**src/rtl/async_fifo.sv**
```systemverilog
// Single-clock Gray-pointer FIFO that keeps the dual-domain FIFO's port behaviour,
// including 2-flop pointer synchronizers and their pessimistic flag latency.
module async_fifo #(
  parameter int DATA_WIDTH = 8,
  parameter int BUS_WIDTH  = 4,
  parameter int MEM_DEPTH  = 8
) (
  input  logic                  W_CLK,
  input  logic                  W_RST_N,
  input  logic                  W_INC_EN,
  input  logic [DATA_WIDTH-1:0] W_DATA,
  output logic                  W_FULL,
  input  logic                  R_INC_EN,
  output logic [DATA_WIDTH-1:0] R_DATA,
  output logic                  R_EMPTY
);

  localparam int AW = BUS_WIDTH - 1;
  localparam logic [BUS_WIDTH-1:0] PTR_ONE = {{(BUS_WIDTH-1){1'b0}}, 1'b1};

  function automatic logic [BUS_WIDTH-1:0] bin2gray(input logic [BUS_WIDTH-1:0] b);
    return b ^ (b >> 1'b1);
  endfunction

  logic [DATA_WIDTH-1:0] mem_q [MEM_DEPTH];
  logic [BUS_WIDTH-1:0]  wbin_q, wbin_d, wgray_q, wgray_d;
  logic [BUS_WIDTH-1:0]  rbin_q, rbin_d, rgray_q, rgray_d;
  logic [BUS_WIDTH-1:0]  wq1_q, wq2_q, rq1_q, rq2_q;
  logic                  wr_en_s, rd_en_s, full_s, empty_s;

  assign wr_en_s = W_INC_EN & ~full_s;
  assign rd_en_s = R_INC_EN & ~empty_s;

  // Pointer next-state: each side advances only when its own flag allows it.
  always_comb begin
    wbin_d = wbin_q;
    rbin_d = rbin_q;
    if (wr_en_s) begin
      wbin_d = wbin_q + PTR_ONE;
    end else begin
      wbin_d = wbin_q;
    end
    if (rd_en_s) begin
      rbin_d = rbin_q + PTR_ONE;
    end else begin
      rbin_d = rbin_q;
    end
    wgray_d = bin2gray(wbin_d);
    rgray_d = bin2gray(rbin_d);
  end

  // Pointers, Gray copies and cross-side synchronizers.
  always_ff @(posedge W_CLK) begin
    if (!W_RST_N) begin
      wbin_q  <= '0;
      wgray_q <= '0;
      rbin_q  <= '0;
      rgray_q <= '0;
      wq1_q   <= '0;
      wq2_q   <= '0;
      rq1_q   <= '0;
      rq2_q   <= '0;
    end else begin
      wbin_q  <= wbin_d;
      wgray_q <= wgray_d;
      rbin_q  <= rbin_d;
      rgray_q <= rgray_d;
      wq1_q   <= wgray_q;
      wq2_q   <= wq1_q;
      rq1_q   <= rgray_q;
      rq2_q   <= rq1_q;
    end
  end

  // Storage array; reset clears every word so stale data never reaches R_DATA.
  always_ff @(posedge W_CLK) begin
    if (!W_RST_N) begin
      for (int i = 0; i < MEM_DEPTH; i++) begin
        mem_q[i] <= '0;
      end
    end else if (wr_en_s) begin
      mem_q[wbin_q[AW-1:0]] <= W_DATA;
    end
  end

  // Full when the write pointer is one lap ahead of the synchronized read pointer.
  assign full_s  = (wgray_q == {~rq2_q[BUS_WIDTH-1:BUS_WIDTH-2], rq2_q[BUS_WIDTH-3:0]});
  assign empty_s = (rgray_q == wq2_q);

  assign W_FULL  = full_s;
  assign R_EMPTY = empty_s;
  assign R_DATA  = mem_q[rbin_q[AW-1:0]];

endmodule

```
**config.mk**
```make
export PLATFORM = asap7
export DESIGN_NAME = async_fifo
export DESIGN_NICKNAME = d
export VERILOG_FILES = /design/src/rtl/async_fifo.sv
export SDC_FILE = /design/constraint.sdc
export NUM_CORES = 1
export LEC_CHECK = 0
export BUFFER_PORTS_ARGS = -buffer_cell BUFx2_ASAP7_75t_R
export CAP_MARGIN = 10
export CORE_ASPECT_RATIO = 2
export CORE_UTILIZATION = 35
export CORNER = WC
export CTS_CLUSTER_DIAMETER = 30
export DETAILED_ROUTE_END_ITERATION = 10
export PLACE_DENSITY = 0.53
export SKIP_CTS_REPAIR_TIMING = 1
export SYNTH_ARGS = -nofsm -noshare
export SYNTH_HDL_FRONTEND = slang
export SYNTH_SLANG_ARGS = --single-unit
```
**constraint.sdc**
```tcl
# times in ps, capacitances in fF
create_clock -name W_CLK -period 500 [get_ports W_CLK]
set_clock_uncertainty 20 [all_clocks]
set_input_delay 25 -clock W_CLK [delete_from_list [all_inputs] [get_ports W_CLK]]
set_output_delay 25 -clock W_CLK [all_outputs]
set_load 1 [all_outputs]
```
**asap7_excerpts/config.mk**
```make
# Some lines of asap7/config.mk
# A value set with ?= is a default, which the design's own settings replace.
export DONT_USE_CELLS          = *x1p*_ASAP7* *xp*_ASAP7*
export DONT_USE_CELLS          += SDF* ICG*
export IO_PLACER_H             ?= M4
export IO_PLACER_V             ?= M5
export MIN_ROUTING_LAYER       ?= M2
export MIN_CLK_ROUTING_LAYER   ?= M4
export MAX_ROUTING_LAYER       ?= M7
```
**asap7_excerpts/tech.lef**
```lef
# Some lines of asap7/lef/asap7_tech_1x_201209.lef
LAYER M2
  TYPE ROUTING ;
  DIRECTION HORIZONTAL ;
  WIDTH 0.018 ;
  PITCH 0.045 0.036 ;
END M2
LAYER M3
  TYPE ROUTING ;
  DIRECTION VERTICAL ;
  PITCH 0.036 ;
  WIDTH 0.018 ;
END M3
LAYER M4
  TYPE ROUTING ;
  DIRECTION HORIZONTAL ;
  PITCH 0.048 ;
  WIDTH 0.024 ;
END M4
LAYER M5
  TYPE ROUTING ;
  DIRECTION VERTICAL ;
  PITCH 0.048 ;
  WIDTH 0.024 ;
END M5
LAYER M6
  TYPE ROUTING ;
  DIRECTION HORIZONTAL ;
  PITCH 0.064 ;
  WIDTH 0.032 ;
END M6
LAYER M7
  TYPE ROUTING ;
  DIRECTION VERTICAL ;
  PITCH 0.064 ;
  WIDTH 0.032 ;
  TYPE ROUTING ;
  DIRECTION VERTICAL ;
END M7
# Some lines of asap7/lef/asap7sc7p5t_28_R_1x_220121a.lef
SITE asap7sc7p5t
  CLASS CORE ;
  SIZE 0.054 BY 0.270 ;
END asap7sc7p5t
```
**asap7_excerpts/setRC.tcl**
```tcl
# Some lines of asap7/setRC.tcl
# Resistance in kohm and capacitance in fF, per um of wire. Final timing uses extracted values instead.
set_layer_rc -layer M2 -resistance 4.62311E-02 -capacitance 1.84542E-01
set_layer_rc -layer M3 -resistance 3.63251E-02 -capacitance 1.53955E-01
set_layer_rc -layer M4 -resistance 2.03083E-02 -capacitance 1.89434E-01
set_layer_rc -layer M5 -resistance 1.93005E-02 -capacitance 1.71593E-01
set_layer_rc -layer M6 -resistance 1.18619E-02 -capacitance 1.76146E-01
set_layer_rc -layer M7 -resistance 1.25311E-02 -capacitance 1.47030E-01
set_wire_rc -signal -resistance 3.23151E-02 -capacitance 1.73323E-01
set_wire_rc -clock -resistance 5.13971E-02 -capacitance 1.44549E-01
```
**asap7_excerpts/cells.lib**
```liberty
/* An excerpt, not the whole library; the values are those that the flow read. It holds, for a
   selection of cell families, the type with the most total area after synthesis of the first run.
   Some cells of the worst setup path after layout of the first run are included. Some of that
   path's arcs have their delay table, in full. Units and nominal conditions, the same in each file,
   are given once. Other cells, attributes and tables are omitted. */
/* asap7/lib/NLDM/asap7sc7p5t_AO_RVT_SS_nldm_211120.lib.gz */
library (asap7sc7p5t_AO_RVT_SS_nldm_211120) {
  delay_model : table_lookup;
  capacitive_load_unit (1,ff);
  leakage_power_unit : "1pW";
  time_unit : "1ps";
  voltage_unit : "1V";
  nom_temperature : 100;
  nom_voltage : 0.63;
  operating_conditions (PVT_0P63V_100C) {
    process : 1;
    temperature : 100;
    voltage : 0.63;
  }
  cell (AO21x1_ASAP7_75t_R) {
    area : 0.08748;
    leakage_power () {
      value : 1595.57;
    }
    pin (Y) {
      direction : output;
      function : "(A1 * A2) + (B)";
      max_capacitance : 46.08;
    }
    pin (A1) {
      direction : input;
      capacitance : 0.514506;
    }
    pin (A2) {
      direction : input;
      capacitance : 0.528252;
    }
    pin (B) {
      direction : input;
      capacitance : 0.529141;
    }
  }
}
/* asap7/lib/NLDM/asap7sc7p5t_INVBUF_RVT_SS_nldm_220122.lib.gz */
library (asap7sc7p5t_INVBUF_RVT_SS_nldm_211120) {
  lu_table_template (delay_template_7x7_x1) {
    variable_1 : input_net_transition;
    variable_2 : total_output_net_capacitance;
  }
  cell (BUFx3_ASAP7_75t_R) {
    area : 0.08748;
    pin (Y) {
      direction : output;
      function : "A";
      max_capacitance : 92.16;
      timing () {
        related_pin : "A";
        timing_sense : positive_unate;
        timing_type : combinational;
        cell_fall (delay_template_7x7_x1) {
          index_1 ("5, 10, 20, 40, 80, 160, 320");
          index_2 ("1.44, 2.88, 5.76, 11.52, 23.04, 46.08, 92.16");
          values ( \
            "24.8193, 28.1881, 33.8516, 43.8214, 62.7618, 100.097, 174.548", \
            "26.432, 29.8185, 35.4588, 45.4512, 64.3912, 101.754, 176.216", \
            "30.0864, 33.4763, 39.1304, 49.1311, 68.0859, 105.434, 179.877", \
            "37.0392, 40.4033, 46.0787, 56.0753, 74.8951, 112.239, 186.67", \
            "47.6339, 51.3206, 57.2445, 67.4644, 86.3942, 123.388, 197.774", \
            "61.529, 65.5229, 72.0153, 82.5057, 101.724, 138.992, 212.794", \
            "79.2514, 83.8899, 91.0093, 102.165, 121.673, 158.937, 233.361" \
          );
        }
      }
    }
    pin (A) {
      direction : input;
      capacitance : 0.587707;
    }
  }
}
/* asap7/lib/NLDM/asap7sc7p5t_OA_RVT_SS_nldm_211120.lib.gz */
library (asap7sc7p5t_OA_RVT_SS_nldm_211120) {
  cell (OA211x2_ASAP7_75t_R) {
    area : 0.11664;
    leakage_power () {
      value : 2244.72;
    }
    pin (Y) {
      direction : output;
      function : "(A1 * B * C) + (A2 * B * C)";
      max_capacitance : 92.16;
    }
    pin (A1) {
      direction : input;
      capacitance : 0.452518;
    }
    pin (A2) {
      direction : input;
      capacitance : 0.481403;
    }
    pin (B) {
      direction : input;
      capacitance : 0.364942;
    }
    pin (C) {
      direction : input;
      capacitance : 0.375156;
    }
  }
}
/* asap7/lib/NLDM/asap7sc7p5t_SEQ_RVT_SS_nldm_220123.lib */
library (asap7sc7p5t_SEQ_RVT_SS_nldm_220123) {
  lu_table_template (delay_template_7x7) {
    variable_1 : input_net_transition;
    variable_2 : total_output_net_capacitance;
  }
  cell (DFFHQNx1_ASAP7_75t_R) {
    area : 0.2916;
    leakage_power () {
      value : 3148.24;
    }
    pin (QN) {
      direction : output;
      function : "IQN";
      max_capacitance : 46.08;
    }
    pin (CLK) {
      direction : input;
      capacitance : 0.446638;
    }
    pin (D) {
      direction : input;
      capacitance : 0.524726;
    }
    ff (IQN,IQNN) {
      clocked_on : "CLK";
      next_state : "!D";
    }
  }
  cell (DFFHQNx2_ASAP7_75t_R) {
    area : 0.30618;
    pin (QN) {
      direction : output;
      function : "IQN";
      max_capacitance : 92.16;
      timing () {
        related_pin : "CLK";
        timing_sense : non_unate;
        timing_type : rising_edge;
        cell_rise (delay_template_7x7) {
          index_1 ("5, 10, 20, 40, 80, 160, 320");
          index_2 ("1.44, 2.88, 5.76, 11.52, 23.04, 46.08, 92.16");
          values ( \
            "78.6896, 87.5683, 101.587, 124.244, 163.483, 238.068, 385.693", \
            "80.509, 89.3779, 103.4, 126.055, 165.297, 239.879, 387.504", \
            "84.1702, 93.0629, 107.081, 129.742, 168.996, 243.565, 391.19", \
            "90.9783, 99.8561, 113.881, 136.535, 175.774, 250.363, 397.988", \
            "101.407, 110.293, 124.314, 146.972, 186.205, 260.792, 408.424", \
            "116.182, 125.067, 139.105, 161.771, 201.016, 275.582, 423.209", \
            "136.863, 145.749, 159.786, 182.452, 221.697, 296.338, 443.947" \
          );
        }
      }
    }
    pin (CLK) {
      direction : input;
      capacitance : 0.44817;
    }
    pin (D) {
      direction : input;
      capacitance : 0.52508;
    }
    ff (IQN,IQNN) {
      clocked_on : "CLK";
      next_state : "!D";
    }
  }
}
/* asap7/lib/NLDM/asap7sc7p5t_SIMPLE_RVT_SS_nldm_211120.lib.gz */
library (asap7sc7p5t_SIMPLE_RVT_SS_nldm_211120) {
  lu_table_template (delay_template_7x7_x1) {
    variable_1 : input_net_transition;
    variable_2 : total_output_net_capacitance;
  }
  cell (AND3x1_ASAP7_75t_R) {
    area : 0.08748;
    leakage_power () {
      value : 1507.8;
    }
    pin (Y) {
      direction : output;
      function : "(A * B * C)";
      max_capacitance : 46.08;
    }
    pin (A) {
      direction : input;
      capacitance : 0.548668;
    }
    pin (B) {
      direction : input;
      capacitance : 0.511133;
    }
    pin (C) {
      direction : input;
      capacitance : 0.510343;
    }
  }
  cell (NOR2x1_ASAP7_75t_R) {
    area : 0.08748;
    leakage_power () {
      value : 1352.53;
    }
    pin (Y) {
      direction : output;
      function : "(!A * !B)";
      max_capacitance : 46.08;
    }
    pin (A) {
      direction : input;
      capacitance : 0.940205;
    }
    pin (B) {
      direction : input;
      capacitance : 0.955654;
    }
  }
  cell (OR3x1_ASAP7_75t_R) {
    area : 0.08748;
    pin (Y) {
      direction : output;
      function : "(A) + (B) + (C)";
      max_capacitance : 46.08;
      timing () {
        related_pin : "B";
        timing_sense : positive_unate;
        timing_type : combinational;
        cell_fall (delay_template_7x7_x1) {
          index_1 ("5, 10, 20, 40, 80, 160, 320");
          index_2 ("0.72, 1.44, 2.88, 5.76, 11.52, 23.04, 46.08");
          values ( \
            "42.4077, 47.9222, 56.9502, 72.4398, 101.04, 156.972, 268.35", \
            "43.5176, 49.032, 58.0555, 73.559, 102.169, 158.074, 269.471", \
            "45.6194, 51.1394, 60.1678, 75.676, 104.29, 160.214, 271.598", \
            "49.9718, 55.5064, 64.4964, 80.0209, 108.62, 164.55, 275.939", \
            "57.4705, 63.2275, 72.5394, 88.192, 116.881, 172.776, 284.184", \
            "68.266, 74.3146, 83.9435, 100.062, 129.31, 185.488, 296.961", \
            "84.5039, 91.0734, 101.278, 117.925, 147.395, 203.894, 316.015" \
          );
        }
      }
    }
    pin (A) {
      direction : input;
      capacitance : 0.549179;
    }
    pin (B) {
      direction : input;
      capacitance : 0.510903;
    }
    pin (C) {
      direction : input;
      capacitance : 0.511424;
    }
  }
}
```
Word-level counts from Yosys, hierarchy flattened
Memory sizes are Yosys's and may differ from the RTL's. A register that Yosys moved wholly into a read port is not among the register bits.
Cells that the tools add are included.

cells by class
  equal/unequal tests = 2
  add/subtract/negate cells = 2
  bitwise operators = 7
  reduce and logical (&&, ||, !) cells = 1
  multiplexer cells = 10

operator list
  operator               number
  $add A4 B1 Y4 const B  2
  $eq A4 B4 Y1           2
  $mux W4                2
  $mux W8                1
  $reduce_or A8 Y1       1
  $xor A4 B3 Y4          2
  $mux W3                2
  $mux W1                5
  $and A1 B1 Y1          2
  $not A1 Y1             2
  $not A2 Y2             1

word-level totals
  output and inout bits = 10
  register bits = 32
  input port bits = 12
  memories = 1
  bits in writable memories = 64
  word-level logic and storage cells = 31

memory list
  memory  depth  width  rd ports  clocked after memory_dff  write ports  RTL line  source
  mem_q   8      8      1         1                         8            25        logic [DATA_WIDTH-1:0] mem_q [MEM_DEPTH];

Logic depth before layout (Yosys ltp)
Gate-level depths: netlist of the first run.

  word-level depth = 9
  mapped depth = 7
  depth with buffers taken out = 5

Least setup slack after synthesis of the first run
OpenSTA, ideal clock, no wires.

  kind = reg2reg
  from = reg wbin_q[3] (netlist name)
  to = reg wbin_q[0]
  path slack = 86.2 ps
  path buffers = 3
  setup time = 29.1 ps
  data arrival time = 364.7 ps
  required time = 450.9 ps
  period minus slack after synthesis = 413.8 ps
  stages on the path, launching flop included = 8
  cells stage by stage = DFFHQNx1 XNOR2x1 OR4x1 BUFx3 BUFx6f BUFx4f NAND2x1 AND3x2

RTL lines
  what                    RTL line  source
  end signal: assignment  64        wbin_q <= wbin_d;
  end: declaration        26        logic [BUS_WIDTH-1:0] wbin_q, wbin_d, wgray_q, wgray_d;

Use of the excerpt's cells after synthesis of the first run
cells by type
  cell type         number  total area (sq um)
  DFFHQNx1          94      27.410
  AO21x1            81      7.086
  NOR2x1            58      5.074
  AND3x1            46      4.024
  OA211x2           28      3.266
  OR3x1             9       0.787
  BUFx3             4       0.350
  other types (23)  226     19.464
  all cells         546     67.462

Cell delays on the worst setup path of the routed design of the first run
With extracted wires. A load is pins plus wire; the timer also models wire resistance, so a delay can differ from the table's value at that load.

start of the path
  kind = reg2out
  launch clock arrival = 99.3 ps

arc by arc
  cell type  arc        edges         input wire delay (ps)  input slew (ps)  fanout  output load (fF)  cell delay (ps)
  DFFHQNx2   CLK to QN  rise to rise  0.0                    46.5             6       8.06              124.1
  BUFx6f     A to Y     rise to rise  1.1                    83.4             8       10.45             50.5
  NAND2x1    A to Y     rise to fall  3.7                    36.9             1       0.43              16.2
  OA211x2    B to Y     fall to fall  0.0                    17.5             1       0.99              54.8
  OR3x1      B to Y     fall to fall  0.1                    22.0             1       1.72              53.2
  OA21x2     B to Y     fall to fall  0.3                    31.1             1       1.02              32.9
  BUFx3      A to Y     fall to fall  0.1                    16.3             1       1.24              28.2

end of the path
  data arrival time = 464.7 ps
  required time = 455.0 ps
  path slack = -9.7 ps

==> results.json, run 1 <==
{
  "cp-start-kind": "flip-flop",
  "hpwlAfterDp_um": 1062,
  "place_congestion": 0.5497,
  "wl_per_cell_um": 2.194,
  "power_density_mw_per_mm2": 4570,
  "antenna_left": 0,
  "clock-sinks": 94,
  "synth_top_area_share_pct": 40.63,
  "setup_viol": 8,
  "place_area_um2": 70.82,
  "ios": 22,
  "row_count": 72,
  "ys_seq_elements": 94,
  "synth-warning-count": 1,
  "yosysTopAreaCell": "DFFHQNx1",
  "setup_ws_ps": -9.691,
  "fin_crit_sh_pct": 101.9,
  "yosys-top-cells-area": "DFFHQNx1 (41%), AO21x1 (11%), NOR2x1 (7.5%)",
  "synth_cells": 546,
  "drt-m2-wl_um": 549,
  "hold_path.class": "input port to flip-flop",
  "synthFlopType": "DFFHQNx1",
  "wirelength_um": 1595,
  "yosysUniqueCellTypes": 30,
  "port_buffers": 21,
  "layout_min_cycle_time_ps": 509.7,
  "start_util_pct": 35.51,
  "antennaDiodeCount": 0,
  "wl_m3_um": 907,
  "vias": 4864,
  "dr.first_iter.drc_count": 110,
  "violations": "negative setup slack",
  "drt-vias-per-instance": 6.691,
  "numCtsBuffers": 9,
  "htree_levels": 3,
  "drt-pass1-iter-count": 4,
  "routed-wl-m4_um": 98,
  "synthArstFlopShare_pct": 0,
  "drive_above_1_share_pct": 30.19,
  "cp.arrival_ps": 465,
  "die_area_um2": 255.6,
  "nFillCells": 970,
  "first_global_vias": 4361,
  "dieWidth_um": 11.82,
  "worstPathRequired_ps": 455,
  "tns_ps": -36.80,
  "vdd_drop_max_v": 0.001342,
  "critPathKind": "flip-flop to output port",
  "drcViolationCount": 0,
  "yosys-top-cells-count": "DFFHQNx1 (94), AO21x1 (81), NOR2x1 (58)",
  "rsz0062_at_grt": "yes",
  "worst_pin_slew_ps": 183.7,
  "yosysMostFrequentCell": "DFFHQNx1",
  "clk_latency_ps": 99,
  "p_leak_nw": 980.9,
  "clk_root_buffer_cell": "BUFx4",
  "cts_tree": "done",
  "grt_use_total_pct": 7.436,
  "cap_violations": 0,
  "hold_ws_ps": 4.783,
  "clock_path_buffers": 2,
  "cp-end-kind": "output port",
  "die_y_um": 21.63,
  "slew_headroom_pct": 42.59,
  "fmax_mhz": 1962,
  "mappedNetlistArea_um2": 67.46,
  "synth_nets": 558,
  "area_growth_pct": 12.43,
  "core_area_um2": 190.0,
  "ys_seq_area_share_pct": 40.63,
  "outcome": "finished, violations left",
  "grt_max_degree": 41,
  "avgSynthCellArea_um2": 0.1236,
  "cp_max_fo": 8,
  "nNetsFinal": 590,
  "clk_pin_slew_ps": 46,
  "grt.overflow.total": 0,
  "finalHoldViolCount": 0,
  "final_util_pct": 39.92,
  "slew_viol_final": 0,
  "grt_pass1_wl_um": 2309,
  "stdcell_area_um2": 75.85
}
cell usage in the layout (no fill, tap or decap):
master / n
AO21x1: 81
NAND2x2: 1
NOR2x1: 58
NAND3x1: 2
AND5x1: 4
INVx1: 39
INVx6: 2
OR3x1: 9
AND2x2: 33
AOI21x1: 2
BUFx3: 6
BUFx4: 9
AND4x1: 28
AND3x2: 1
NAND2x1: 31
BUFx6f: 3
OAI21x1: 1
BUFx4f: 1
AND3x1: 46
DFFHQNx1: 92
XNOR2x2: 1
NAND3x2: 1
INVx2: 2
BUFx2: 60
OR4x1: 4
XNOR2x1: 1
XOR2x2: 6
OA21x2: 11
DFFHQNx2: 2
INVx3: 3
OA211x2: 28
CKINVDCx5p33: 1
AO22x1: 1
BUFx10: 3
OR3x2: 1
AO32x1: 8
BUFx12f: 1
layout make-up:
cell class	count	area, um2	area share, %
clock inverters	4	0.6269	0.8266
multi-input cells	359	34.37	45.31
repair buffers	71	5.803	7.651
well taps	144	4.199	5.536
clock buffers	12	1.443	1.903
inverters	43	1.968	2.595
flip-flops and latches	94	27.44	36.18
report_power, final:
group	switching, W	internal [W]	total, W	leakage, nW
Clock	0.0000633	0.0000458	0.000109	32.4
Combinational	0.0000266	0.0000258	0.0000531	707
Sequential	0.00000374	0.000180	0.000184	241
registers in the layout (all words and copies together), names as in the netlist:
register	cells
rq2_q	4
wbin_q	4
mem_q	64
rq1_q	4
rbin_q	4
wgray_q	3
wq1_q	4
wq2_q	4
rgray_q	3
per-layer routing:
metal | GRT usage [%] | share of wire [%] | vias to the layer above
M4 | 1.590 | 6.1 | 28
M2 | 14.63 | 34 | 2668
M5 | 2.756 | 2.5 | 0
M3 | 16.84 | 57 | 246
M6 | 0 | 0 | 0
M1 | - | - | 1922
M7 | 0 | 0 | -
path summary, 6_finish.rpt:
path	start	end	slack, ps	cells after the start
hold reg to reg	wq1_q[1]	wq2_q[1]	47	1
hold / removal	R_INC_EN	rbin_q[2]	5	5
setup reg to reg	wbin_q[3]	mem_q[2][7]	31	6
setup / recovery	rbin_q[0]	R_DATA[4]	-10	6
metrics by stage:
step           setup WS [ps]  total power (W)  std cells
2_1_floorplan          86.21        0.0002278        546
6_report              -9.691        0.0003466        727
3_5_place_dp           45.64        0.0002391        675
3_3_place_gp           41.22        0.0002391        675
4_1_cts               -73.87        0.0003416        691
5_1_grt               -24.50        0.0003559        727
cell families (layout without fill, tap and decap cells):
logic type	count (synthesis)	count (layout)	share of synthesized area, %
AOI/OAI and AO/OA	132	132	19.11
buffers and inverters	93	130	8.515
and+or+nand+nor	219	219	29.82
DFF	94	94	40.63
xor gates and xnor gates	8	8	1.923
worst max-delay path, stage by stage (launching register included):
cell	delay, ps
DFFHQNx2	124
BUFx6f	50
NAND2x1	16
OA211x2	55
OR3x1	53
OA21x2	33
BUFx3	28
Power figures use the tool's default switching activity.
==> run 2, diff against run 1 <==
--- a/config.mk
+++ b/config.mk
@@ -8,11 +8,11 @@
 export BUFFER_PORTS_ARGS = -buffer_cell BUFx2_ASAP7_75t_R
 export CAP_MARGIN = 10
 export CORE_ASPECT_RATIO = 2
-export CORE_UTILIZATION = 35
+export CORE_UTILIZATION = 40
 export CORNER = WC
 export CTS_CLUSTER_DIAMETER = 30
 export DETAILED_ROUTE_END_ITERATION = 10
-export PLACE_DENSITY = 0.53
+export PLACE_DENSITY = 0.59
 export SKIP_CTS_REPAIR_TIMING = 1
 export SYNTH_ARGS = -nofsm -noshare
 export SYNTH_HDL_FRONTEND = slang
==> results.json, run 2 (synthesis gave the netlist of run 1 again) <==
{
  "die_y_um": 20.36,
  "wirelength_um": 1573,
  "layout_common_cells": "DFFHQNx1 (92), AO21x1 (81), NOR2x1 (58)",
  "cp-end-kind": "output port",
  "outcome": "completed",
  "hpwlAfterDp_um": 1058,
  "rsz0062_at_grt": "yes",
  "antenna_left": 0,
  "layout_min_cycle_time_ps": 497.7,
  "grt_max_degree": 42,
  "clock-sinks": 94,
  "critPathKind": "flip-flop to output port",
  "first_global_vias": 4417,
  "dp_slack_ps": 58.48,
  "grt_pass1_wl_um": 2316,
  "core_area_um2": 165.1,
  "ios": 22,
  "finalHoldViolCount": 0,
  "top_register": "mem_q",
  "wl_m3_um": 911,
  "setup_ws_ps": 2.259,
  "dieWidth_um": 11.18,
  "fmax_mhz": 2009,
  "grt_use_total_pct": 8.298,
  "cap_violations": 0,
  "dr.first_iter.drc_count": 154,
  "slew_viol_final": 0,
  "tns_ps": 0,
  "cp_max_fo": 28,
  "clk_latency_ps": 101,
  "cp.arrival_ps": 453,
  "cp_top_family": "compound AO/OA/AOI/OAI gates",
  "clk_pin_slew_ps": 45,
  "cp-start-kind": "flip-flop",
  "p_leak_nw": 965.4,
  "clk_root_buffer_cell": "BUFx4",
  "vdd_drop_max_v": 0.001189,
  "critical_path.cell_chain": "BUFx12f, NAND2x1, OA211x2, AO21x1, OA21x2, BUFx2",
  "hold_path.class": "input port to flip-flop",
  "vias": 4898,
  "antennaDiodeCount": 0,
  "die_area_um2": 227.7,
  "start_util_pct": 40.86,
  "largest_reg_flops": 64,
  "row_count": 67,
  "place_congestion": 0.5225,
  "cp_num_buf_inv": 2,
  "hold_ws_ps": 2.777,
  "drive_above_1_share_pct": 29.27,
  "nNetsFinal": 581,
  "power_density_mw_per_mm2": 4520,
  "routed-wl-m4_um": 98,
  "cts_tree": "done",
  "drt-pass1-iter-count": 4,
  "slowest_delay_ps": 111,
  "setup_viol": 0,
  "fin_crit_sh_pct": 99.55,
  "wl_per_cell_um": 2.222,
  "nFillCells": 883,
  "final_common_cell": "DFFHQNx1",
  "port_buffers": 21,
  "worstPathRequired_ps": 455,
  "area_growth_pct": 11.37,
  "drt-vias-per-instance": 6.918,
  "htree_levels": 3,
  "worst_pin_slew_ps": 182.7,
  "drt-m2-wl_um": 532,
  "slew_headroom_pct": 42.90,
  "numCtsBuffers": 9,
  "crit_slowest_cell": "DFFHQNx2",
  "drcViolationCount": 0,
  "clock_path_buffers": 2,
  "grt.overflow.total": 0
}
==> run 2: cell count changes in the layout (fill, tap and decap cells not counted) <==
cell	previous run	this run
BUFx10	3	1
BUFx2	60	55
BUFx3	6	2
BUFx4f	1	0
CKINVDCx5p33	1	2
CKINVDCx6p67	0	1
INVx1	39	38
INVx2	2	3
INVx3	3	1
INVx4	0	1
INVx5	0	3
INVx6	2	1
==> run 2: power by group <==
part / switching (W) / internal (W)
Clock: 0.0000702 / 0.0000342
Sequential: 0.00000342 / 0.000180
Combinational: 0.0000265 / 0.0000240
Total: 0.000100 / 0.000239
==> run 2: cell type report <==
type / count / area [um2] / area share [%]
multi-input cells: 359 / 34.37 / 45.74
flip-flops and latches: 94 / 27.44 / 36.52
repair buffers: 62 / 5.088 / 6.773
well taps: 134 / 3.907 / 5.201
inverters: 43 / 1.997 / 2.659
clock inverters: 7 / 1.414 / 1.882
clock buffers: 9 / 0.9185 / 1.223
==> run 2: worst reg2reg max path, delay by kind of cell (launching register included) <==
family	cells	stage delay [ps]
flops	1	107
compound gates	1	25
xor+xnor	1	41
simple gates	2	92
buf+inv	2	164
==> run 2: worst paths after layout <==
path	startpoint	end	slack [ps]	cells past startpoint
worst max-delay path	rbin_q[1]	R_DATA[2]	2	6
worst min-delay path	R_INC_EN	rbin_q[0]	3	5
worst max register to register	wbin_q[3]	mem_q[3][2]	30	6
worst min register to register	wq1_q[0]	wq2_q[0]	44	1
==> run 2: layer usage <==
metal  track usage (%)  part of all wire (%)  vias to the layer above
M2               16.24                    34                     2694
M4               1.678                   6.2                       35
M7                   0                     0                        -
M6                   0                     0                        0
M5               2.361                   1.9                        0
M3               19.41                    58                      264
M1                   -                     -                     1905
==> run 2: stage by stage <==
| stage | total power (W) | cells | cell area, um2 | util (%) |
|---|---|---|---|---|
| 2_1_floorplan | 0.0002278 | 546 | 67.46 | - |
| 3_3_place_gp | 0.0002384 | 665 | 70.26 | 42.56 |
| 3_5_place_dp | 0.0002384 | 665 | 70.26 | 42.56 |
| 4_1_cts | 0.0003357 | 681 | 72.59 | 43.97 |
| 5_1_grt | 0.0003478 | 708 | 75.13 | 45.51 |
| 6_report | 0.0003396 | 708 | 75.13 | 45.51 |
==> run 3, diff against run 2 <==
--- a/config.mk
+++ b/config.mk
@@ -8,11 +8,11 @@
 export BUFFER_PORTS_ARGS = -buffer_cell BUFx2_ASAP7_75t_R
 export CAP_MARGIN = 10
 export CORE_ASPECT_RATIO = 2
-export CORE_UTILIZATION = 40
+export CORE_UTILIZATION = 61
 export CORNER = WC
 export CTS_CLUSTER_DIAMETER = 30
 export DETAILED_ROUTE_END_ITERATION = 10
-export PLACE_DENSITY = 0.59
+export PLACE_DENSITY = 0.82
 export SKIP_CTS_REPAIR_TIMING = 1
 export SYNTH_ARGS = -nofsm -noshare
 export SYNTH_HDL_FRONTEND = slang
==> results.json, run 3 (synthesis gave the netlist of run 1 again) <==
{
  "die_y_um": 16.87,
  "hpwlAfterDp_um": 1008,
  "fmax_mhz": 1962,
  "p_leak_nw": 1011,
  "ios": 22,
  "clock_path_buffers": 2,
  "slew_headroom_pct": 41.21,
  "place_congestion": 0.5709,
  "wirelength_um": 1450,
  "cts_tree": "done",
  "nFillCells": 528,
  "wl_per_cell_um": 2.089,
  "vdd_drop_max_v": 0.001819,
  "routed-wl-m4_um": 118,
  "area_growth_pct": 12.23,
  "layout_common_cells": "DFFHQNx1 (92), AO21x1 (81), BUFx2 (62)",
  "p_total_w": 0.0003654,
  "port_buffers": 21,
  "cp-start-kind": "flip-flop",
  "top_register": "mem_q",
  "hold_path.class": "input port to flip-flop",
  "layout_min_cycle_time_ps": 509.6,
  "power_density_mw_per_mm2": 4826,
  "violations": "negative setup slack",
  "die_area_um2": 159.2,
  "rsz0062_at_grt": "yes",
  "clk_root_buffer_cell": "BUFx4",
  "row_count": 54,
  "drt-vias-per-instance": 7.050,
  "antennaDiodeCount": 0,
  "dr.first_iter.drc_count": 130,
  "grt_pass1_wl_um": 2159,
  "setup_viol": 8,
  "critPathKind": "flip-flop to output port",
  "finalHoldViolCount": 0,
  "dp_slack_ps": 41.66,
  "cap_violations": 0,
  "clk_pin_slew_ps": 44,
  "grt.overflow.total": 0,
  "outcome": "finished, violations left",
  "grt_use_total_pct": 10.87,
  "final_cells": 694,
  "cp_max_fo": 7,
  "placed_cells": 641,
  "fin_crit_sh_pct": 101.9,
  "nNetsFinal": 593,
  "worstPathRequired_ps": 455,
  "cp-end-kind": "output port",
  "core_area_um2": 107.9,
  "first_global_vias": 4510,
  "drive_above_1_share_pct": 30.38,
  "drt-pass1-iter-count": 4,
  "cp.arrival_ps": 465,
  "slew_viol_final": 0,
  "setup_ws_ps": -9.634,
  "drcViolationCount": 0,
  "drt-m2-wl_um": 423,
  "final_common_cell": "DFFHQNx1",
  "worst_pin_slew_ps": 188.1,
  "dieWidth_um": 9.436,
  "wl_m3_um": 866,
  "numCtsBuffers": 9,
  "vias": 4893,
  "clk_latency_ps": 98,
  "antenna_left": 0,
  "largest_reg_flops": 64,
  "clock-sinks": 94,
  "start_util_pct": 62.54,
  "htree_levels": 3,
  "grt_max_degree": 44
}
run 3: area by class of cell:
| type | instances | area [um2] | area share (%) |
|---|---|---|---|
| clock buffer | 13 | 2.070 | 2.734 |
| clock inverter | 3 | 0.5395 | 0.7125 |
| inverter | 43 | 1.954 | 2.580 |
| multi-input combinational | 359 | 34.37 | 45.39 |
| sequential | 94 | 27.44 | 36.24 |
| tap | 108 | 3.149 | 4.159 |
| timing repair buffer | 74 | 6.197 | 8.184 |
run 3: per-layer routing:
layer	share of wire, %	up-vias	track usage, %
M6	0	0	0
M4	8.1	41	2.332
M3	60	299	26.48
M2	29	2624	19.66
M1	-	1929	-
M7	0	-	0
M5	2.9	0	3.321
run 3: final timing paths:
path | start | to | slack, ps | depth (start not counted)
worst min register to register | wq1_q[1] | wq2_q[1] | 48 | 1
worst max-delay path | rbin_q[1] | R_DATA[5] | -10 | 7
worst min-delay path | R_INC_EN | rbin_q[2] | 4 | 5
worst max register to register | wbin_q[3] | mem_q[6][5] | 32 | 6
run 3: power breakdown:
group / internal [W] / switching (W) / leakage (nW) / total [W]
Sequential: 0.000180 / 0.00000316 / 241 / 0.000184
Combinational: 0.0000239 / 0.0000255 / 725 / 0.0000501
Clock: 0.0000683 / 0.0000632 / 45.6 / 0.000132
Total: 0.000273 / 0.0000918 / 1010 / 0.000365
run 3: critical path: stages (launching register included):
cell and delay (ps):
DFFHQNx2 107, BUFx6f 43, BUFx2 34, NAND2x1 12, OA211x2 53, AO21x1 42, OA21x2 40, BUFx2 30
run 3: per-stage QoR:
stage                     util (%)  setup TNS [ps]  hold slack (ps)  cell area (um2)
after global routing         70.19          -162.3            1.180            75.71
final                        70.19          -56.36            3.816            75.71
after detailed placement     64.79               0            52.20            69.88
after global placement       64.79               0            53.46            69.88
after CTS                    67.21          -478.0           -47.60            72.49
after floorplan                  -               0            33.14            67.46
